**src/rtl/pn_pkg.sv**
```systemverilog
// Shared types and constants for the physical-neuron soma driver.
package pn_pkg;

  typedef enum logic [2:0] {
    IDLE,
    LOAD,
    ARM,
    RUN,
    KILL
  } pn_state_e;

  // Packed soma configuration word field positions
  localparam int VTH_MSB   = 31;
  localparam int VLEAK_MSB = 23;
  localparam int REFR_MSB  = 15;
  localparam int AXON_MSB  = 7;

  // Event word: {timestamp, spike}
  localparam int EV_TS_LSB = 16;

  // Threshold and leak fields stay on the soma bus upper half while running.
  function automatic logic [15:0] cfg_upper(input logic [31:0] cfg);
    return {cfg[VTH_MSB -: 8], cfg[VLEAK_MSB -: 8]};
  endfunction

  function automatic logic [31:0] ev_word(input logic [15:0] ts, input logic [15:0] spike);
    logic [31:0] w;
    w = '0;
    w[31:EV_TS_LSB]   = ts;
    w[EV_TS_LSB-1:0]  = spike;
    return w;
  endfunction

endpackage

```
**src/rtl/pn_event_fifo.sv**
```systemverilog
// First-word fall-through event FIFO; a push into a full FIFO is dropped
// unless a pop happens in the same cycle.
module pn_event_fifo #(
  parameter int DEPTH = 4,
  parameter int W     = 32
) (
  input  logic         clk,
  input  logic         rst,
  input  logic         flush_i,
  input  logic         push_i,
  input  logic [W-1:0] push_data_i,
  input  logic         pop_i,
  output logic [W-1:0] rd_data_o,
  output logic         empty_o,
  output logic         drop_o
);

  localparam int AW = $clog2(DEPTH);
  localparam logic [AW-1:0] PTR_ONE  = AW'(1);
  localparam logic [AW:0]   CNT_ONE  = (AW+1)'(1);
  localparam logic [AW:0]   CNT_FULL = (AW+1)'(DEPTH);

  logic [W-1:0]  mem_q [DEPTH];
  logic [AW-1:0] wr_ptr_q;
  logic [AW-1:0] rd_ptr_q;
  logic [AW:0]   count_q;

  logic full;
  logic pop_en;
  logic push_en;

  assign full    = (count_q == CNT_FULL);
  assign empty_o = (count_q == '0);
  assign pop_en  = pop_i && !empty_o;
  assign push_en = push_i && (!full || pop_en);
  assign drop_o  = push_i && full && !pop_en;

  // Gate the head word so the bus reads zero whenever nothing is queued.
  assign rd_data_o = empty_o ? '0 : mem_q[rd_ptr_q];

  always_ff @(posedge clk or negedge rst) begin
    if (!rst) begin
      wr_ptr_q <= '0;
      rd_ptr_q <= '0;
      count_q  <= '0;
    end else if (flush_i) begin
      wr_ptr_q <= '0;
      rd_ptr_q <= '0;
      count_q  <= '0;
    end else begin
      if (push_en) wr_ptr_q <= wr_ptr_q + PTR_ONE;
      if (pop_en)  rd_ptr_q <= rd_ptr_q + PTR_ONE;
      case ({push_en, pop_en})
        2'b10:   count_q <= count_q + CNT_ONE;
        2'b01:   count_q <= count_q - CNT_ONE;
        default: count_q <= count_q;
      endcase
    end
  end

  always_ff @(posedge clk) begin
    if (push_en) mem_q[wr_ptr_q] <= push_data_i;
  end

endmodule

```
**src/rtl/pn_soma_driver.sv**
```systemverilog
// Physical-neuron soma controller: config load, reset/enable/kill sequencing,
// interval streaming and spike event capture. Define PN_EVENT_TS_EN to stamp events.
module pn_soma_driver
  import pn_pkg::*;
#(
  parameter int FIFO_DEPTH = 4,
  parameter int CFG_HOLD   = 2,
  parameter int TS_W       = 16
) (
  input  logic        clk,
  input  logic        rst,
  input  logic        cfg_valid,
  output logic        cfg_ready,
  input  logic [31:0] cfg_data,
  input  logic        iv_valid,
  output logic        iv_ready,
  input  logic [15:0] iv_data,
  input  logic        kill_req,
  output logic        soma_rst_n,
  output logic        soma_en,
  output logic        soma_kill,
  output logic [31:0] soma_wdata,
  input  logic        soma_wait,
  input  logic [15:0] soma_spike,
  output logic        ev_valid,
  input  logic        ev_ready,
  output logic [31:0] ev_data,
  output logic        busy,
  output logic        overflow
);

  localparam int HOLD_W = (CFG_HOLD > 1) ? $clog2(CFG_HOLD) : 1;
  localparam logic [HOLD_W-1:0] HOLD_LAST = HOLD_W'(CFG_HOLD - 1);
  localparam logic [HOLD_W-1:0] HOLD_ONE  = HOLD_W'(1);

  pn_state_e         state_q, state_d;
  logic [HOLD_W-1:0] hold_q, hold_d;
  logic [31:0]       cfg_q, cfg_d;
  logic [31:0]       soma_wdata_q, soma_wdata_d;
  logic              soma_rst_n_q, soma_rst_n_d;
  logic              soma_en_q, soma_en_d;
  logic              soma_kill_q, soma_kill_d;
  logic              busy_q, busy_d;
  logic              overflow_q, overflow_d;

  logic        cfg_accept;
  logic        iv_hs;
  logic        ev_push;
  logic        ev_empty;
  logic        ev_drop;
  logic [15:0] ts_ext;

  assign cfg_ready  = (state_q == IDLE);
  assign iv_ready   = (state_q == RUN) && !soma_wait;
  assign cfg_accept = cfg_ready && cfg_valid;
  assign iv_hs      = iv_ready && iv_valid;
  assign ev_push    = (state_q == RUN) && (soma_spike != '0);
  assign ev_valid   = !ev_empty;

  always_comb begin
    state_d      = state_q;
    hold_d       = hold_q;
    cfg_d        = cfg_q;
    soma_wdata_d = soma_wdata_q;

    case (state_q)
      IDLE: begin
        if (cfg_valid) begin
          cfg_d   = cfg_data;
          hold_d  = '0;
          state_d = LOAD;
        end
      end
      LOAD: begin
        if (kill_req)                state_d = KILL;
        else if (hold_q == HOLD_LAST) state_d = ARM;
        else                         hold_d  = hold_q + HOLD_ONE;
      end
      ARM:     state_d = kill_req ? KILL : RUN;
      RUN:     if (kill_req) state_d = KILL;
      KILL:    state_d = IDLE;
      default: state_d = IDLE;
    endcase

    // Bus contents follow the state being entered; a kill alongside an
    // accepted interval leaves the bus untouched.
    case (state_d)
      LOAD:    soma_wdata_d = cfg_d;
      ARM:     soma_wdata_d = {cfg_upper(cfg_q), 16'h0000};
      RUN:     if (iv_hs) soma_wdata_d = {cfg_upper(cfg_q), iv_data};
      default: soma_wdata_d = soma_wdata_q;
    endcase

    soma_rst_n_d = (state_d != LOAD);
    soma_en_d    = (state_d == RUN);
    soma_kill_d  = (state_d == KILL);
    busy_d       = (state_d != IDLE);
    overflow_d   = cfg_accept ? 1'b0 : (overflow_q || ev_drop);
  end

  always_ff @(posedge clk or negedge rst) begin
    if (!rst) begin
      state_q      <= IDLE;
      hold_q       <= '0;
      cfg_q        <= '0;
      soma_wdata_q <= '0;
      soma_rst_n_q <= 1'b1;
      soma_en_q    <= 1'b0;
      soma_kill_q  <= 1'b0;
      busy_q       <= 1'b0;
      overflow_q   <= 1'b0;
    end else begin
      state_q      <= state_d;
      hold_q       <= hold_d;
      cfg_q        <= cfg_d;
      soma_wdata_q <= soma_wdata_d;
      soma_rst_n_q <= soma_rst_n_d;
      soma_en_q    <= soma_en_d;
      soma_kill_q  <= soma_kill_d;
      busy_q       <= busy_d;
      overflow_q   <= overflow_d;
    end
  end

  assign soma_wdata = soma_wdata_q;
  assign soma_rst_n = soma_rst_n_q;
  assign soma_en    = soma_en_q;
  assign soma_kill  = soma_kill_q;
  assign busy       = busy_q;
  assign overflow   = overflow_q;

`ifdef PN_EVENT_TS_EN
  localparam logic [TS_W-1:0] TS_ONE = TS_W'(1);
  logic [TS_W-1:0] ts_q, ts_d;

  // Cleared during ARM so the first RUN cycle carries timestamp 0.
  always_comb begin
    ts_d = ts_q;
    if (state_q == ARM)      ts_d = '0;
    else if (state_q == RUN) ts_d = ts_q + TS_ONE;
  end

  always_ff @(posedge clk or negedge rst) begin
    if (!rst) ts_q <= '0;
    else      ts_q <= ts_d;
  end

  assign ts_ext = 16'(ts_q);
`else
  localparam logic [TS_W-1:0] TS_ZERO = '0;
  assign ts_ext = 16'(TS_ZERO);
`endif

  pn_event_fifo #(
    .DEPTH (FIFO_DEPTH),
    .W     (32)
  ) u_event_fifo (
    .clk         (clk),
    .rst         (rst),
    .flush_i     (cfg_accept),
    .push_i      (ev_push),
    .push_data_i (ev_word(ts_ext, soma_spike)),
    .pop_i       (ev_ready),
    .rd_data_o   (ev_data),
    .empty_o     (ev_empty),
    .drop_o      (ev_drop)
  );

endmodule

```
**config.mk**
```make
export PLATFORM = ihp-sg13g2
export DESIGN_NAME = pn_soma_driver
export DESIGN_NICKNAME = d
export VERILOG_FILES = /design/src/rtl/pn_pkg.sv /design/src/rtl/pn_event_fifo.sv /design/src/rtl/pn_soma_driver.sv
export SDC_FILE = /design/constraint.sdc
export NUM_CORES = 1
export LEC_CHECK = 0
export ABC_AREA = 1
export BUFFER_PORTS_ARGS = -buffer_cell sg13g2_buf_2
export CAP_MARGIN = 20
export CORE_MARGIN = 25
export CORE_UTILIZATION = 50
export CTS_CLUSTER_SIZE = 5
export DETAILED_ROUTE_END_ITERATION = 8
export HOLD_SLACK_MARGIN = 0.06
export PLACE_DENSITY_LB_ADDON = 0.08
export SLEW_MARGIN = 20
export SYNTH_ARGS = -nofsm -noshare
export SYNTH_HDL_FRONTEND = slang
export SYNTH_SLANG_ARGS = --single-unit
export TNS_END_PERCENT = 100
```
**constraint.sdc**
```tcl
create_clock -name clk -period 1.2 [get_ports clk]
set_input_delay 0.06 -clock clk [delete_from_list [all_inputs] [get_ports clk]]
set_output_delay 0.06 -clock clk [all_outputs]
set_load 0.02 [all_outputs]
```
**ihp-sg13g2_excerpts/config.mk**
```make
# From ihp-sg13g2/config.mk (excerpt)
# The design's config.mk overrides what is set with ?=.
export DONT_USE_CELLS += \
sg13g2_lgcp_1 \
sg13g2_sighold \
sg13g2_slgcp_1 \
sg13g2_dfrbp_2
export IO_PLACER_V ?= Metal2
export IO_PLACER_H ?= Metal3
export MIN_ROUTING_LAYER    ?= Metal2
export MAX_ROUTING_LAYER    ?= Metal5
```
**ihp-sg13g2_excerpts/tech.lef**
```lef
# From ihp-sg13g2/lef/sg13g2_tech.lef (excerpt)
LAYER Metal2
  TYPE ROUTING ;
  DIRECTION VERTICAL ;
  PITCH 0.48 ;
  WIDTH 0.20 ;
END Metal2
LAYER Metal3
  TYPE ROUTING ;
  DIRECTION HORIZONTAL ;
  PITCH 0.42 ;
  WIDTH 0.20 ;
END Metal3
LAYER Metal4
  TYPE ROUTING ;
  DIRECTION VERTICAL ;
  PITCH 0.48 ;
  WIDTH 0.20 ;
END Metal4
LAYER Metal5
  TYPE ROUTING ;
  DIRECTION HORIZONTAL ;
  PITCH 0.42 ;
  WIDTH 0.20 ;
END Metal5
# From ihp-sg13g2/lef/sg13g2_stdcell.lef (excerpt)
SITE CoreSite
  CLASS CORE ;
  SIZE 0.48 BY 3.78 ;
END CoreSite
```
**ihp-sg13g2_excerpts/setRC.tcl**
```tcl
# From ihp-sg13g2/setRC.tcl (excerpt)
# kohm/um and pF/um, for estimates until the routed wires are extracted.
set_layer_rc -layer Metal2 -resistance 2.53519E-03 -capacitance 1.69121E-04
set_layer_rc -layer Metal3 -resistance 1.54329E-03 -capacitance 1.82832E-04
set_layer_rc -layer Metal4 -resistance 6.31424E-04 -capacitance 1.66454E-04
set_layer_rc -layer Metal5 -resistance 6.84051E-04 -capacitance 8.57431E-05
set_wire_rc -signal -resistance 2.07259E-03 -capacitance 1.73072E-04
set_wire_rc -clock -resistance 2.48603E-03 -capacitance 1.44812E-04
```
**ihp-sg13g2_excerpts/cells.lib**
```liberty
/* An excerpt, not the whole library; the values are those that the flow read. Cells: for some kinds
   of gate, the type with the most total area after synthesis of run 1. It also covers part of the
   worst setup path after layout of run 1. Delay tables are given for some arcs of that path, cut to
   the rows and columns near its slews and loads. Everything else is left out. */
/* ihp-sg13g2/lib/sg13g2_stdcell_typ_1p20V_25C.lib */
library (sg13g2_stdcell_typ_1p20V_25C) {
  delay_model : table_lookup;
  capacitive_load_unit (1,pf);
  leakage_power_unit : "1pW";
  time_unit : "1ns";
  voltage_unit : "1V";
  nom_temperature : 25;
  nom_voltage : 1.2;
  operating_conditions (sg13g2_stdcell_typ_1p20V_25C) {
    process : 1;
    temperature : 25;
    voltage : 1.2;
  }
  lu_table_template (TIMING_DELAY_7x7ds1) {
    variable_1 : input_net_transition;
    variable_2 : total_output_net_capacitance;
  }
  cell (sg13g2_a21oi_2) {
    area : 14.5152;
    pin (Y) {
      direction : "output";
      function : "!((A1*A2)+B1)";
      timing () {
        related_pin : "A1";
        timing_sense : negative_unate;
        timing_type : combinational;
        cell_rise (TIMING_DELAY_7x7ds1) {
          index_1 ("0.0966, 0.174, 0.3294");
          index_2 ("0.001, 0.0468, 0.078");
          values ( \
            "0.0672979, 0.210893, 0.301835", \
            "0.0802396, 0.238021, 0.330107", \
            "0.0951889, 0.285704, 0.384" \
          );
        }
      }
    }
    pin (A1) {
      direction : "input";
      capacitance : 0.00581304;
    }
    pin (A2) {
      direction : "input";
      capacitance : 0.00608028;
    }
    pin (B1) {
      direction : "input";
      capacitance : 0.00564011;
    }
  }
  cell (sg13g2_buf_16) {
    area : 45.36;
    pin (X) {
      direction : "output";
      function : "A";
      timing () {
        related_pin : "A";
        timing_sense : positive_unate;
        timing_type : combinational;
        cell_fall (TIMING_DELAY_7x7ds1) {
          index_1 ("0.0186, 0.0966");
          index_2 ("0.001, 0.3744, 0.624");
          values ( \
            "0.0631229, 0.12956, 0.165312", \
            "0.100157, 0.167888, 0.203552" \
          );
        }
      }
    }
    pin (A) {
      direction : "input";
      capacitance : 0.0170499;
    }
  }
  cell (sg13g2_buf_8) {
    area : 23.5872;
    pin (X) {
      direction : "output";
      function : "A";
      timing () {
        related_pin : "A";
        timing_sense : positive_unate;
        timing_type : combinational;
        cell_rise (TIMING_DELAY_7x7ds1) {
          index_1 ("0.0186, 0.0966");
          index_2 ("0.001, 0.1872");
          values ( \
            "0.0558704, 0.128711", \
            "0.0936785, 0.167695" \
          );
        }
      }
    }
    pin (A) {
      direction : "input";
      capacitance : 0.00856578;
    }
  }
  cell (sg13g2_dfrbpq_1) {
    area : 48.9888;
    cell_leakage_power : 510.516;
    pin (Q) {
      direction : "output";
      function : "IQ";
    }
    pin (CLK) {
      direction : "input";
      capacitance : 0.00276968;
    }
    pin (D) {
      direction : "input";
      capacitance : 0.00141962;
    }
    pin (RESET_B) {
      direction : "input";
      capacitance : 0.00508666;
    }
    ff (IQ,IQN) {
      clear : "RESET_B'";
      clocked_on : "CLK";
      next_state : "D";
    }
  }
  cell (sg13g2_dfrbpq_2) {
    area : 50.8032;
    pin (Q) {
      direction : "output";
      function : "IQ";
      timing () {
        related_pin : "CLK";
        timing_sense : non_unate;
        timing_type : rising_edge;
        cell_rise (TIMING_DELAY_7x7ds1) {
          index_1 ("0.0186, 0.0966");
          index_2 ("0.001, 0.0468, 0.078");
          values ( \
            "0.167479, 0.239245, 0.282804", \
            "0.205028, 0.276785, 0.320311" \
          );
        }
      }
    }
    pin (CLK) {
      direction : "input";
      capacitance : 0.00277906;
    }
    pin (D) {
      direction : "input";
      capacitance : 0.00142328;
    }
    pin (RESET_B) {
      direction : "input";
      capacitance : 0.00513072;
    }
    ff (IQ,IQN) {
      clear : "RESET_B'";
      clocked_on : "CLK";
      next_state : "D";
    }
  }
  cell (sg13g2_inv_4) {
    area : 10.8864;
    pin (Y) {
      direction : "output";
      function : "!(A)";
      timing () {
        related_pin : "A";
        timing_sense : negative_unate;
        timing_type : combinational;
        cell_fall (TIMING_DELAY_7x7ds1) {
          index_1 ("0.0186, 0.0966, 0.174");
          index_2 ("0.001, 0.0936, 0.156");
          values ( \
            "0.0162646, 0.0721143, 0.106943", \
            "0.0319803, 0.117677, 0.155566", \
            "0.0399339, 0.151627, 0.196367" \
          );
        }
      }
    }
    pin (A) {
      direction : "input";
      capacitance : 0.0112211;
    }
  }
  cell (sg13g2_mux2_1) {
    area : 18.144;
    cell_leakage_power : 246.339;
    pin (X) {
      direction : "output";
      function : "(!S*A0)+(S*A1)";
    }
    pin (A0) {
      direction : "input";
      capacitance : 0.00278055;
    }
    pin (A1) {
      direction : "input";
      capacitance : 0.00288461;
    }
    pin (S) {
      direction : "input";
      capacitance : 0.00505031;
    }
  }
  cell (sg13g2_nand2_1) {
    area : 7.2576;
    cell_leakage_power : 81.2456;
    pin (Y) {
      direction : "output";
      function : "!(A*B)";
    }
    pin (A) {
      direction : "input";
      capacitance : 0.00288593;
    }
    pin (B) {
      direction : "input";
      capacitance : 0.00297812;
    }
  }
  cell (sg13g2_nand2b_1) {
    area : 9.072;
    pin (Y) {
      direction : "output";
      function : "!(!A_N*B)";
      timing () {
        related_pin : "B";
        timing_sense : negative_unate;
        timing_type : combinational;
        cell_rise (TIMING_DELAY_7x7ds1) {
          index_1 ("0.0186, 0.0966");
          index_2 ("0.001, 0.0234");
          values ( \
            "0.0261567, 0.0904872", \
            "0.0523392, 0.133828" \
          );
        }
      }
    }
    pin (A_N) {
      direction : "input";
      capacitance : 0.00224218;
    }
    pin (B) {
      direction : "input";
      capacitance : 0.00302537;
    }
  }
  cell (sg13g2_nand3_1) {
    area : 9.072;
    pin (Y) {
      direction : "output";
      function : "!(A*B*C)";
      timing () {
        related_pin : "A";
        timing_sense : negative_unate;
        timing_type : combinational;
        cell_fall (TIMING_DELAY_7x7ds1) {
          index_1 ("0.0186, 0.0966");
          index_2 ("0.001, 0.0234");
          values ( \
            "0.0439296, 0.180243", \
            "0.0694206, 0.217081" \
          );
        }
      }
    }
    pin (A) {
      direction : "input";
      capacitance : 0.00287977;
    }
    pin (B) {
      direction : "input";
      capacitance : 0.00300949;
    }
    pin (C) {
      direction : "input";
      capacitance : 0.00297917;
    }
  }
  cell (sg13g2_o21ai_1) {
    area : 9.072;
    cell_leakage_power : 126.64;
    pin (Y) {
      direction : "output";
      function : "!((A1+A2)*B1)";
    }
    pin (A1) {
      direction : "input";
      capacitance : 0.00337155;
    }
    pin (A2) {
      direction : "input";
      capacitance : 0.0033406;
    }
    pin (B1) {
      direction : "input";
      capacitance : 0.00320963;
    }
  }
}
```
# ---- Word level (Yosys, flattened, before mapping)
# Memories as Yosys holds them, arrays and structs flattened.
# Index checks and enable logic that the tools add are counted.
# W data, S select, Z words.
dict set report word_totals {
  register_bits 80
  mem_bits_rw 64
  elab_cells 81
  mem_count 1
}
# memory depth word_bits rd rd_clocked_by_memory_dff wr line
set mem_list {}
lappend mem_list {u_event_fifo.mem_q 4 16 1 0 1 pn_event_fifo.sv:23} ;# logic [W-1:0] mem_q [DEPTH];
dict set report classes {
  addsub 5
  eq_ne 14
  muxes 24
  reduce_logical 25
}
# cell count
set op_table {}
lappend op_table {{$mux W32} 4}
lappend op_table {{$pmux W32 S3} 1}
lappend op_table {{$mux W3} 6}
lappend op_table {{$reduce_bool A16 Y1} 1}
lappend op_table {{$eq A3 B2 Y1 const B} 4}
lappend op_table {{$pmux W3 S4} 1}
lappend op_table {{$reduce_bool A3 Y1} 3}
lappend op_table {{$logic_and A1 B1 Y1} 8}
lappend op_table {{$mux W2} 4}
lappend op_table {{$eq A3 B1 Y1 const B} 2}
lappend op_table {{$eq A3 B3 Y1 const B} 2}
lappend op_table {{$logic_not A3 Y1} 2}
lappend op_table {{$mux W1} 6}
lappend op_table {{$pmux W3 S2} 1}
lappend op_table {{$reduce_bool A2 Y1} 3}
lappend op_table {{$add A2 B1 Y2 const B} 2}
lappend op_table {{$logic_not A1 Y1} 4}
lappend op_table {{$ne A2 B2 Y1 const B} 2}
lappend op_table {{$add A3 B1 Y3 const B} 1}
lappend op_table {{$ne A3 B1 Y1 const B} 1}
lappend op_table {{$reduce_and A3 Y1} 1}
lappend op_table {{$sub A3 B1 Y3 const B} 1}
lappend op_table {{$eq A2 B1 Y1 const B} 1}
lappend op_table {{$eq A2 B2 Y1 const B} 1}
lappend op_table {{other kinds (5)} 6}

# ---- Depth between registers and ports, before layout
# Gate-level depths: netlist of run 1.
dict set report depth {
  word_depth 8
  depth_mapped 12
  depth_no_buf 11
}

# ---- Modules after synthesis
# Synthesis of run 1 repeated with hierarchy kept, for this count alone.
dict set report unflattened {
  hier_cells 1112
  hier_area_um2 17846.4
}
# mod instances cells_per_inst area_each_um2 seq_area_each_um2
set by_module_without_submodules {}
lappend by_module_without_submodules {pn_event_fifo 1 756 12074.8 6613.5}
lappend by_module_without_submodules {pn_soma_driver 1 356 5771.6 3527.2}

# ---- Worst setup path after synthesis of run 1
# Ideal clock, no wire load.
dict set report synth_timing {
  path_type {reg-to-reg}
  startpoint {register, netlist name soma_kill}
  endpoint {register soma_wdata_q[23], in the netlist soma_wdata[23]}
  setup_ns 0.122
  arrival_ns 1.091
  required_time_ns 1.078
  setup_slack_ns -0.013
  stages_incl_launch_ff 7
  n_path_buf 1
  synth_period_minus_slack_ns 1.213
  cell_sequence {dfrbpq_1 nor3_2 nor2b_1 nand3_1 nand2_2 buf_4 mux2_1}
}
# item line
set synth_lines {}
lappend synth_lines {{to (signal assigned)} pn_soma_driver.sv:116} ;# soma_wdata_q <= soma_wdata_d;
lappend synth_lines {{to (decl)} pn_soma_driver.sv:39} ;# logic [31:0] soma_wdata_q, soma_wdata_d;

# ---- Worst setup path in the final report of run 1
dict set report layout_timing {
  startpoint {register u_event_fifo.rd_ptr_q[0]}
  endpoint {output port ev_data[6]}
}
dict set report layout_between {
  elab_chain_cells 2
}
# item line
set layout_lines {}
lappend layout_lines {{from (decl)} pn_event_fifo.sv:25} ;# logic [AW-1:0] rd_ptr_q;
lappend layout_lines {{from (signal assigned)} pn_event_fifo.sv:52} ;# if (pop_en) rd_ptr_q <= rd_ptr_q + PTR_ONE;
lappend layout_lines {{$mem_v2 Z4 W16} -}
lappend layout_lines {{$mux W32} pn_event_fifo.sv:39} ;# assign rd_data_o = empty_o ? '0 : mem_q[rd_ptr_q];
lappend layout_lines {{to (decl)} pn_soma_driver.sv:27} ;# output logic [31:0] ev_data,
# No other way between the ends.

# ---- Use of the excerpt's cells after synthesis of run 1
# cell count total_area_um2
set synth_cell_usage {}
lappend synth_cell_usage {dfrbpq_1 143 7005.4}
lappend synth_cell_usage {mux2_1 48 870.9}
lappend synth_cell_usage {o21ai_1 85 771.1}
lappend synth_cell_usage {nand2_1 80 580.6}
lappend synth_cell_usage {nand2b_1 33 299.4}
lappend synth_cell_usage {nand3_1 24 217.7}
lappend synth_cell_usage {buf_8 3 70.8}
lappend synth_cell_usage {a21oi_2 1 14.5}
lappend synth_cell_usage {inv_4 1 10.9}
lappend synth_cell_usage {{other types (20)} 226 1877.3}
lappend synth_cell_usage {total 644 11718.6}

# ---- Worst setup path after layout of run 1, arc by arc
# With extracted wires. A load is pins plus wire; the timer also models wire resistance, so a delay can differ from the table's value at that load.
dict set report layout_launch {
  path_type {reg-to-output}
  launch_clk_at_ns 0.3678
}
# cell arc edges input_wire_delay_ns input_slew_ns output_load_pF arc_delay_ns t_out_ns
set layout_path_arcs {}
lappend layout_path_arcs {dfrbpq_2 {CLK -> Q} {rise -> rise} 0.0000 0.0263 0.0239 0.2069 0.5747}
lappend layout_path_arcs {inv_4 {A -> Y} {rise -> fall} 0.0003 0.0602 0.0302 0.0469 0.6220}
lappend layout_path_arcs {buf_16 {A -> X} {fall -> fall} 0.0005 0.0354 0.1016 0.0884 0.7109}
lappend layout_path_arcs {buf_16 {A -> X} {fall -> fall} 0.0023 0.0344 0.0313 0.0760 0.7892}
lappend layout_path_arcs {nand2b_1 {B -> Y} {fall -> rise} 0.0001 0.0222 0.0088 0.0499 0.8391}
lappend layout_path_arcs {nand3_1 {A -> Y} {rise -> fall} 0.0001 0.0484 0.0123 0.1245 0.9637}
lappend layout_path_arcs {a21oi_2 {A1 -> Y} {fall -> rise} 0.0002 0.1233 0.0159 0.1199 1.0838}
lappend layout_path_arcs {buf_8 {A -> X} {rise -> rise} 0.0003 0.0910 0.0238 0.0999 1.1840}
dict set report layout_capture {
  arrival_ns 1.1844
  required_time_ns 1.1400
  setup_slack_ns -0.0444
}

==> results of run 1 <==
[per-stage QoR]
step / utilization / total power (uW) / instances
finish: 0.7713 / 21390 / 1037
global route: 0.7713 / 22300 / 1037
CTS: 0.7339 / 20930 / 1015
detailed placement: 0.5976 / 14400 / 878
global placement: 0.5976 / 14250 / 878
floorplan: - / 12410 / 722
[final cells by class]
type                       count  area, sq um  share of cell area
tie                           80        580.6             0.03262
sequential                   143         7011              0.3938
multi-input combinational    393         4041              0.2270
clock buffer                  49         1504             0.08450
clock inverter                15        81.65            0.004587
timing repair buffer         304         4264              0.2395
inverter                      53        319.3             0.01794
[synthesized netlist by cell type (all sizes together) (2+ instances only)]
cell    number
a22oi       16
dfrbpq     143
mux2        48
buf         53
o21ai       85
nor2        36
nand3b       2
nor3         5
nand2       85
nand2b      33
inv         53
nand3       24
nor2b        4
a21oi       52
[sequential cells by signal, indices dropped and copies added, names as in the netlist]
signal	count
u_event_fifo.count_q	3
overflow	1
soma_rst_n	1
u_event_fifo.mem_q	64
state_q	2
cfg_q	32
busy	1
u_event_fifo.wr_ptr_q	2
soma_wdata	32
u_event_fifo.rd_ptr_q	2
hold_q	1
soma_kill	1
soma_en	1
[what timing repair did]
item / CTS / global route
setup endpoints to repair: 45 / 106
hold buffers: 69 / 0
hold endpoints to repair: 143 / 0
setup buffers: 4 / 22
resized for setup: 62 / 81
pin swaps: 15 / 28
[worst max-delay path: cells and delay by family (launching register included)]
family                 cells  cell delay [ns]
and+or+nand+nor            2             0.17
buffers and inverters      4             0.32
AOI/OAI and AO/OA          1             0.12
DFF                        1             0.21
[per-layer routing]
metal,vias up,GRT usage,wire (um)
Metal5,-,0,3
Metal4,2,0.005303,1115
Metal3,136,0.1304,11510
Metal2,2609,0.2114,14470
Metal1,2940,-,-
[logic make-up after synthesis]
| logic type | Yosys count | share of synthesized area |
|---|---|---|
| buffers and inverters | 106 | 0.06952 |
| other | 2 | 0.001239 |
| xor gates and xnor gates | 1 | 0.001239 |
| muxes | 48 | 0.07432 |
| AOI/OAI and AO/OA | 153 | 0.1213 |
| and+or+nand+nor | 191 | 0.1345 |
| DFF | 143 | 0.5978 |
[where the power goes]
group	switching [uW]	internal [uW]	total [uW]
sequential	511	8770	9280
combinational	3080	3310	6400
clock	1730	3990	5720
total	5330	16100	21400
[how the worst min path moves through the flow]
| stage | startpoint | end | slack [ns] | cells past startpoint |
|---|---|---|---|---|
| 4_1_cts | soma_wait | soma_wdata[11] | 0.09 | 6 |
| 2_1_floorplan | rst | busy | 0.16 | 0 |
| 3_3_place_gp | cfg_data[25] | cfg_q[25] | 0.27 | 2 |
| 3_5_place_dp | cfg_data[24] | cfg_q[24] | 0.27 | 2 |
| 6_report | soma_wait | soma_wdata[5] | 0.18 | 7 |
| 5_1_grt | soma_wait | soma_wdata[5] | 0.19 | 6 |
==> run summary, run 1 <==
Outcome = finished, violations left
Failing checks = fanout limit, setup timing
# setup viols final = 2
Initial core utilization = 0.5078
Filler Cell Count = 862
Nets = 1095
Arrival @ worst endpoint = 1.18 ns
Overall Global Routing Usage = 0.08441
Fmax = 803.6 MHz
Setup TNS = -0.07459 ns
Crit path max-delay cell type = dfrbpq_2
DR vias = 5687
Placer congestion estimate = 0.6091
Period utilization = 1.037
Critical register-to-register path endpoint = u_event_fifo.wr_ptr_q[1]
Min-Delay Path Class = in2reg
Full die area = 0.04125 sq mm
Commonest cells after routing, fill and taps aside = 140 x dfrbpq_1, 134 x buf_2, 85 x o21ai_1
Area Overhead vs Synth = 51.90%
Setup WS post-layout = -0.04440 ns
Syn avg cell area = 18.20 sq um
Fraction of final layout cells sized beyond drive strength 1 = 0.2912
R2R depth = 11
CORE AREA = 0.02308 sq mm
Hold Slack = 0.1793 ns
R2R Path Start = state_q[1]
Pins over their fanout limit = 1
Primary FF master, synth = dfrbpq_1
Initial drt markers = 377
Wire per inst = 26.13 um
Synth cell types = 29
Clock skew after layout = 0.005195 ns
Worst Tran Pin Value = 0.2377 ns
Max-slew violations = 0
Commonest non-fill, non-tap cell in the layout = dfrbpq_1
Largest net degree at the start of global routing = 17
Synth top area share = 0.5978
Drt pass-1 iters = 4
Number of antenna-violating nets in the routed design = 0
Drc violations = 0
Slew margin rel. = 0.9052
Crit path to = ev_data[6]
Cts bufs inserted = 49
Number of vias per cell = 5.484
Chip Width = 203.1 um
Drt total wl = 27.10 mm
Crit path kind = reg2out
Cell area after synthesis = 0.01172 sq mm
Crit path launch = u_event_fifo.rd_ptr_q[0]
Mapped Cells = 644
Synth area leader = dfrbpq_1
Post-DP Area = 0.01379 sq mm
Slowest cell delay on critical path = 0.21 ns
Hold Vio Cnt, Final = 0
LEAKAGE = 0.5205 uW
# diodes = 0
Critical path endpoint category = output pin
First-pass GRT wire length = 40.22 mm
TritonCTS clock tree = done
Initial antenna violation count = 0
Crit-path cells = inv_4, buf_16, buf_16, nand2b_1, nand3_1, a21oi_2, buf_8
Bufs on Longest Clock Path = 3
Clock-pin slew on the worst setup and hold paths = 0.03 ns
IO Pins = 143
Unrepaired setup endpoints after global routing = true
PwrDens = 1202 mW/mm^2
IO Port Bufs = 126
Largest cells by area after synthesis = dfrbpq_1 60%, mux2_1 7.4%, o21ai_1 6.6%
Worst-skew pair later-pin latency = 0.37 ns
Rows = 40
Startpoint Class = register
Pre-CTS WS = -0.06441 ns
H-tree levels = 5
Max-cap violations = 0
Synthesis Warnings = 1
#FFs+latches synth = 143
Dpl hpwl = 18.70 mm
Crit Path Max Fanout = 8
Tap cell count = 0
Fin crit period = 1.244 ns
Worst EP required = 1.14 ns
Die Y = 203.1 um
Root Buffer = buf_8
Vias in the first global route = 5788
Num Clock Sinks = 143
Most used cell, CP = buf_16
Total gr overflow = 0
Seq/Total Area, Yosys = 0.5978
Worst VDD drop = 13.12 mV
Post-route cell area = 0.01780 sq mm
FF-to-FF setup slack = 0.02 ns
Note: power is estimated with default switching activity, not from simulation.
==> inputs of run 2 (changes only) <==
--- a/config.mk
+++ b/config.mk
@@ -14,6 +14,7 @@
 export DETAILED_ROUTE_END_ITERATION = 8
 export HOLD_SLACK_MARGIN = 0.06
 export PLACE_DENSITY_LB_ADDON = 0.08
+export REMOVE_ABC_BUFFERS = 1
 export SLEW_MARGIN = 20
 export SYNTH_ARGS = -nofsm -noshare
 export SYNTH_HDL_FRONTEND = slang
==> run 2 against run 1 <==
The run still ends with fanout limit, setup timing unresolved; final area is essentially flat; final cell count rose by 0.77%; clock skew grew 0.0016 ns; global-route usage is 0.093 points lower; die area unchanged; wire length decreased by 1.1%.
==> run summary, run 2 (same netlist as run 1, synthesis figures left out) <==
IO Pins = 143 (unchanged)
Dpl hpwl = 19.20 mm (was 18.70 mm)
Combinational power share = 0.297 (was 0.299)
Arrival @ worst endpoint = 1.16 ns (was 1.18 ns)
Period utilization = 1.017 (was 1.037)
FF-to-FF setup slack = 0.04 ns (was 0.02 ns)
Max reg flops = 64 (unchanged)
Initial drt markers = 294 (was 377)
Nets = 1103 (was 1095)
Outcome = finished, violations left (unchanged)
Number of antenna-violating nets in the routed design = 0 (unchanged)
Rows = 40 (unchanged)
Max Used Layer = Metal5 (unchanged)
Max-cap violations = 0 (unchanged)
Vias in the first global route = 5877 (was 5788)
Most used cell, CP = buf_16 (unchanged)
Commonest cells after routing, fill and taps aside = 141 x buf_2, 137 x dfrbpq_1, 85 x o21ai_1 (was 140 x dfrbpq_1, 134 x buf_2, 85 x o21ai_1)
Drt pass-1 iters = 4 (unchanged)
Worst VDD drop = 29.55 mV (was 13.12 mV)
H-tree levels = 5 (unchanged)
DR WL Metal3 = 11.78 mm (was 11.51 mm)
Drt total wl = 26.79 mm (was 27.10 mm)
Startpoint Class = register (unchanged)
Slew margin rel. = 0.9027 (was 0.9052)
Unrepaired setup endpoints after global routing = true (unchanged)
First-pass GRT wire length = 39.79 mm (was 40.22 mm)
Post-DP Area = 0.01386 sq mm (was 0.01379 sq mm)
Failing checks = fanout limit, setup timing (unchanged)
Post-Route Utilization = 0.7708 (was 0.7713)
Reg with most FFs = u_event_fifo.mem_q (unchanged)
Initial core utilization = 0.5078 (unchanged)
Min-Delay Path Class = in2reg (unchanged)
Clock-pin slew on the worst setup and hold paths = 0.03 ns (about the same)
Worst-skew pair later-pin latency = 0.37 ns (about the same)
Post-route cell area = 0.01779 sq mm (was 0.01780 sq mm)
Setup WS post-layout = -0.02072 ns (was -0.04440 ns)
Largest net degree at the start of global routing = 17 (unchanged)
Pins over their fanout limit = 1 (unchanged)
Area Overhead vs Synth = 51.80% (was 51.90%)
Sw Ratio = 0.2468 (was 0.2492)
CORE AREA = 0.02308 sq mm (unchanged)
Crit path kind = reg2out (unchanged)
# setup viols final = 7 (was 2)
Number of vias per cell = 5.440 (was 5.484)
Internal = 16050 uW (was 16060 uW)
Crit-path cells = inv_4, buf_16, buf_16, buf_1, nand2b_1, nand3_1, a21oi_1, buf_2 (was inv_4, buf_16, buf_16, nand2b_1, nand3_1, a21oi_2, buf_8)
Clock network power share = 0.268 (was 0.267)
Critical path endpoint category = output pin (unchanged)
Bufs on Longest Clock Path = 3 (unchanged)
Chip Width = 203.1 um (unchanged)
Metal4 Routed Length = 733 um (was 1.115 mm)
Crit Path Max Fanout = 8 (unchanged)
Commonest non-fill, non-tap cell in the layout = buf_2 (was dfrbpq_1)
Worst EP required = 1.14 ns (about the same)
Setup TNS = -0.06553 ns (was -0.07459 ns)
LEAKAGE = 0.5192 uW (was 0.5205 uW)
# diodes = 0 (unchanged)
Fin crit period = 1.221 ns (was 1.244 ns)
Full die area = 0.04125 sq mm (unchanged)
Hold Vio Cnt, Final = 0 (unchanged)
Drc violations = 0 (unchanged)
TritonCTS clock tree = done (unchanged)
Overall Global Routing Usage = 0.08348 (was 0.08441)
Switch Pwr = 5258 uW (was 5330 uW)
DR vias = 5685 (was 5687)
Max-slew violations = 0 (unchanged)
Sequential power share = 0.435 (was 0.434)
Worst Tran Pin Value = 0.2439 ns (was 0.2377 ns)
Root Buffer = buf_8 (unchanged)
Slowest cell delay on critical path = 0.20 ns (was 0.21 ns)
Tap cell count = 0 (unchanged)
Wire per inst = 25.64 um (was 26.13 um)
Num Clock Sinks = 143 (unchanged)
Fmax = 819.2 MHz (was 803.6 MHz)
Die Y = 203.1 um (unchanged)
Initial antenna violation count = 0 (unchanged)
Pre-CTS WS = -0.03128 ns (was -0.06441 ns)
DRT Metal2 WL = 14.27 mm (was 14.47 mm)
IO Port Bufs = 126 (unchanged)
PwrDens = 1198 mW/mm^2 (was 1202 mW/mm^2)
Total gr overflow = 0 (unchanged)
Crit path max-delay cell type = dfrbpq_2 (unchanged)
Clock skew after layout = 0.006748 ns (was 0.005195 ns)
Placer congestion estimate = 0.5853 (was 0.6091)
Cts bufs inserted = 49 (unchanged)
Total chip power = 21310 uW (was 21390 uW)
Fraction of final layout cells sized beyond drive strength 1 = 0.2880 (was 0.2912)
[run 2: final cells by class]
type,count,area (sq um)
Tie cell,80,580.6
Timing Repair Buffer,312,4280
Fill cell,874,5289
Multi-Input combinational cell,393,4012
Clock inverter,15,81.65
Inverter,53,315.7
Sequential cell,143,7016
Clock buffer,49,1504
[run 2: per-stage QoR]
step,cells,hold WS (ns)
after global placement,885,0.2670
final,1045,0.08820
after floorplan,669,0.1570
after global routing,1045,0.08113
after CTS,1020,0.08434
after detailed placement,885,0.2638
[run 2: power by group through the flow]
| stage | clock network [uW] | logic [uW] | registers (uW) |
|---|---|---|---|
| global placement | 0 | 4970 | 9270 |
| global route | 5990 | 6860 | 9390 |
| detailed placement | 0 | 5110 | 9280 |
| floorplan | 0 | 2750 | 9480 |
| finish | 5710 | 6320 | 9270 |
| CTS | 5760 | 5870 | 9260 |
[run 2: per-layer routing]
metal   global-route usage  up-vias
Metal2              0.2046     2623
Metal4            0.002864        2
Metal5                   0        -
Metal1                   -     2959
Metal3              0.1342      101
[run 2: final timing paths]
| path | from | endpoint | cells past startpoint |
|---|---|---|---|
| hold / removal | iv_valid | soma_wdata[7] | 5 |
| setup reg to reg | u_event_fifo.count_q[1] | u_event_fifo.mem_q[2][0] | 10 |
| setup / recovery | u_event_fifo.rd_ptr_q[0] | ev_data[12] | 8 |
| max in group asynchronous | rst | state_q[1] | 4 |
| min in group asynchronous | rst | soma_wdata[12] | 2 |
| hold reg to reg | u_event_fifo.mem_q[1][2] | u_event_fifo.mem_q[1][2] | 2 |
[run 2: what timing repair did]
item                                    in CTS  in global routing
endpoints found under the setup margin      27                104
gates resized for setup                     57                 80
hold buffers                                68                  0
setup buffers                                3                 25
endpoints found under the hold margin      139                  0
pin swaps                                   16                 18
[run 2: worst max-delay path, delay by kind of cell, from the launching register on]
kind	cells	cell delay, ns
and+or+nand+nor	2	0.13
DFF	1	0.20
buffers and inverters	5	0.38
AOI/OAI and AO/OA	1	0.10
==> inputs of run 3 (changes only) <==
--- a/config.mk
+++ b/config.mk
@@ -18,5 +18,6 @@
 export SLEW_MARGIN = 20
 export SYNTH_ARGS = -nofsm -noshare
 export SYNTH_HDL_FRONTEND = slang
+export SYNTH_HIERARCHICAL = 1
 export SYNTH_SLANG_ARGS = --single-unit
 export TNS_END_PERCENT = 100
==> run 3 against run 2 <==
The run ends with setup timing unresolved; die area up 38%; combinational power up 63%; wire length up 48%; global-route usage up 0.31 points; clock skew down 0.0016 ns; clock-buffer cell count up 9; final cell count up 58%; sequential share of layout area down 1.9 points; sequential power up 41%; utilization up 0.53 points; setup slack better by 0.018 ns; non-clock buffer count up 101; critical path type unchanged; largest cell class unchanged; largest power group unchanged; highest routed layer is now Metal4.
==> run summary, run 3 <==
Outcome = finished, violations left (unchanged)
Failing checks = setup timing (was fanout limit, setup timing)
DRT Metal2 WL = 21.14 mm (was 14.27 mm)
# diodes = 0 (unchanged)
Nets = 1721 (was 1103)
Pins over their fanout limit = 0 (was 1)
Number of vias per cell = 5.372 (was 5.440)
Bufs on Longest Clock Path = 3 (unchanged)
Unrepaired setup endpoints after global routing = true (unchanged)
Setup WS post-layout = -0.003043 ns (was -0.02072 ns)
Syn avg cell area = 16.05 sq um (was 18.20 sq um)
Clock skew after layout = 0.005188 ns (was 0.006748 ns)
Worst Tran Pin Value = 0.2385 ns (was 0.2439 ns)
Routing usage on Metal2 = 0.2102 (was 0.2046)
Critical path endpoint category = output pin (unchanged)
Max-slew violations = 0 (unchanged)
Crit-path leading delay family = buffers and inverters (unchanged)
H-tree levels = 3 (was 5)
Startpoint Class = register (unchanged)
CP Buf/Inv Count = 3 (was 5)
Area Overhead vs Synth = 51.57% (was 51.80%)
Overall Global Routing Usage = 0.08658 (was 0.08348)
Vias in the first global route = 9178 (was 5877)
Fraction of final layout cells sized beyond drive strength 1 = 0.2924 (was 0.2880)
Seq/Total Area, Yosys = 0.5682 (was 0.5978)
Most frequent cell after synthesis = nand2_1 (was dfrbpq_1)
Worst EP required = 1.14 ns (about the same)
Drt total wl = 39.67 mm (was 26.79 mm)
TritonCTS clock tree = done (unchanged)
Dpl hpwl = 27.42 mm (was 19.20 mm)
Fin crit period = 1.203 ns (was 1.221 ns)
R2R depth = 10 (unchanged)
R2R Path Start = state_q[1] (was u_event_fifo.count_q[1])
Slew margin rel. = 0.9049 (was 0.9027)
Crit Path Max Fanout = 8 (unchanged)
Max-cap violations = 0 (unchanged)
Total gr overflow = 0 (unchanged)
Hold Vio Cnt, Final = 0 (unchanged)
LEAKAGE = 0.7747 uW (was 0.5192 uW)
Drt pass-1 iters = 5 (was 4)
Primary FF master, synth = dfrbpq_1 (unchanged)
Rows = 49 (was 40)
Reg with most FFs = u_event_fifo/mem_q (was u_event_fifo.mem_q)
Critical register-to-register path endpoint = u_event_fifo/mem_q[1][6] (was u_event_fifo.mem_q[2][0])
Setup TNS = -0.005992 ns (was -0.06553 ns)
WP depth = 6 (was 8)
Commonest cells post-synth = 285 x nand2_1, 207 x dfrbpq_1, 195 x o21ai_1 (was 143 x dfrbpq_1, 85 x o21ai_1, 80 x nand2_1)
Synth area leader = dfrbpq_1 (unchanged)
Crit path launch = u_event_fifo/rd_ptr_q[0] (was u_event_fifo.rd_ptr_q[0])
Cell area after synthesis = 0.01785 sq mm (was 0.01172 sq mm)
Largest net degree at the start of global routing = 9 (was 17)
FF-to-FF setup slack = -0.003 ns (was 0.04 ns)
Arrival @ worst endpoint = 1.14 ns (was 1.16 ns)
Clock-pin slew on the worst setup and hold paths = 0.02 ns (was 0.03 ns)
GRT Metal3 Usage = 0.1420 (was 0.1342)
Tap cell count = 0 (unchanged)
Largest cells by area after synthesis = dfrbpq_1 57%, nand2_1 12%, o21ai_1 9.9% (was dfrbpq_1 60%, mux2_1 7.4%, o21ai_1 6.6%)
Period utilization = 1.003 (was 1.017)
DR vias = 8890 (was 5685)
Crit path to = ev_data[30] (was ev_data[12])
Commonest cells after routing, fill and taps aside = 201 x dfrbpq_1, 195 x o21ai_1, 189 x nand2_1 (was 141 x buf_2, 137 x dfrbpq_1, 85 x o21ai_1)
Chip Width = 238.9 um (was 203.1 um)
Mapped Cells = 1112 (was 644)
Fmax = 831.2 MHz (was 819.2 MHz)
Min-Delay Path Class = in2reg (unchanged)
CORE AREA = 0.03485 sq mm (was 0.02308 sq mm)
Initial antenna violation count = 0 (unchanged)
Number of antenna-violating nets in the routed design = 0 (unchanged)
Gr busiest metal = Metal2 (unchanged)
First-pass GRT wire length = 59.63 mm (was 39.79 mm)
Wire per inst = 23.97 um (was 25.64 um)
IO Pins = 143 (unchanged)
Synthesis Warnings = 4 (was 1)
Initial drt markers = 447 (was 294)
PwrDens = 1195 mW/mm^2 (was 1198 mW/mm^2)
Num Clock Sinks = 207 (was 143)
Full die area = 0.05709 sq mm (was 0.04125 sq mm)
IO Port Bufs = 142 (was 126)
Cts bufs inserted = 51 (was 49)
Worst VDD drop = 22.46 mV (was 29.55 mV)
Crit-path cells = buf_4, buf_2, nand2b_1, nand3_1, a21oi_2, buf_8 (was inv_4, buf_16, buf_16, buf_1, nand2b_1, nand3_1, a21oi_1, buf_2)
Crit path max-delay cell type = dfrbpq_2 (unchanged)
#FFs+latches synth = 207 (was 143)
Max reg flops = 128 (was 64)
Die Y = 238.9 um (was 203.1 um)
Crit path kind = reg2out (unchanged)
# setup viols final = 3 (was 7)
Commonest non-fill, non-tap cell in the layout = dfrbpq_1 (was buf_2)
Drc violations = 0 (unchanged)
Metal4 Routed Length = 1.190 mm (was 733 um)
Pre-CTS WS = -0.3480 ns (was -0.03128 ns)
Worst-skew pair later-pin latency = 0.31 ns (was 0.37 ns)
Root Buffer = buf_8 (unchanged)
Metal4 usage in global routing = 0.001051 (was 0.002864)
Initial core utilization = 0.5121 (was 0.5078)
Synth cell types = 25 (was 29)
Placer congestion estimate = 0.5514 (was 0.5853)
Synth top area share = 0.5682 (was 0.5978)
Slowest cell delay on critical path = 0.21 ns (was 0.20 ns)
DR WL Metal3 = 17.34 mm (was 11.78 mm)
Post-Route Utilization = 0.7761 (was 0.7708)
[run 3: layout make-up]
| cell class | count | area [sq um] |
|---|---|---|
| timing repair buffer | 413 | 6185 |
| tie | 144 | 1045 |
| multi-input combinational | 725 | 6613 |
| fill | 1300 | 7802 |
| inverter | 108 | 640.5 |
| sequential | 207 | 10150 |
| clock buffer | 58 | 2413 |
[run 3: how the worst min path moves through the flow]
stage	startpoint	endpoint	slack (ns)	depth (start not counted)
6_report	soma_spike[9]	u_event_fifo/mem_q[3][9]	0.08	4
5_1_grt	soma_spike[9]	u_event_fifo/mem_q[3][9]	0.06	4
4_1_cts	soma_spike[9]	u_event_fifo/mem_q[3][9]	0.06	4
3_5_place_dp	cfg_data[13]	cfg_q[13]	0.26	3
3_3_place_gp	cfg_data[13]	cfg_q[13]	0.26	3
2_1_floorplan	rst	busy	0.16	0
[run 3: report_power, final]
part / internal, uW / switching (uW)
Combinational: 5060 / 5220
Sequential: 12400 / 713
Clock: 6370 / 2510
Total: 23900 / 8450
[run 3: tightest hold or removal path, cell delays in order]
cell and delay [ns]:
buf_2 0.06, buf_1 0.06, inv_1 0.09, o21ai_1 0.08
[run 3: metal layers]
layer,up-vias,share of wire
Metal1,4721,-
Metal2,3968,0.53
Metal3,201,0.44
Metal4,0,0.030
Metal5,-,0
[run 3: what timing repair did]
action                                  CTS  global route
setup buffers                             6            28
endpoints found under the hold margin   110             0
pin swaps                                16            67
endpoints found under the setup margin  159           195
resized for setup                        74           234
hold buffers                             62             0
[run 3: per-stage QoR]
step | total power, uW | hold WS [ns] | area, sq um | cells
after floorplan | 17380 | 0.1570 | 17920 | 1184
after global placement | 20590 | 0.2558 | 21220 | 1503
after detailed placement | 20750 | 0.2614 | 21220 | 1503
after CTS | 30400 | 0.06054 | 25070 | 1629
after global routing | 33710 | 0.06407 | 27050 | 1655
final | 32320 | 0.07882 | 27050 | 1655
[run 3: cells by family after synthesis]
group / Yosys count / share of synthesized area
XOR/XNOR: 2 / 0.001627
other: 2 / 0.0008133
AND/OR/NAND/NOR: 461 / 0.2080
buffers and inverters: 178 / 0.08754
AO/OA/AOI/OAI: 262 / 0.1338
flip-flops: 207 / 0.5682
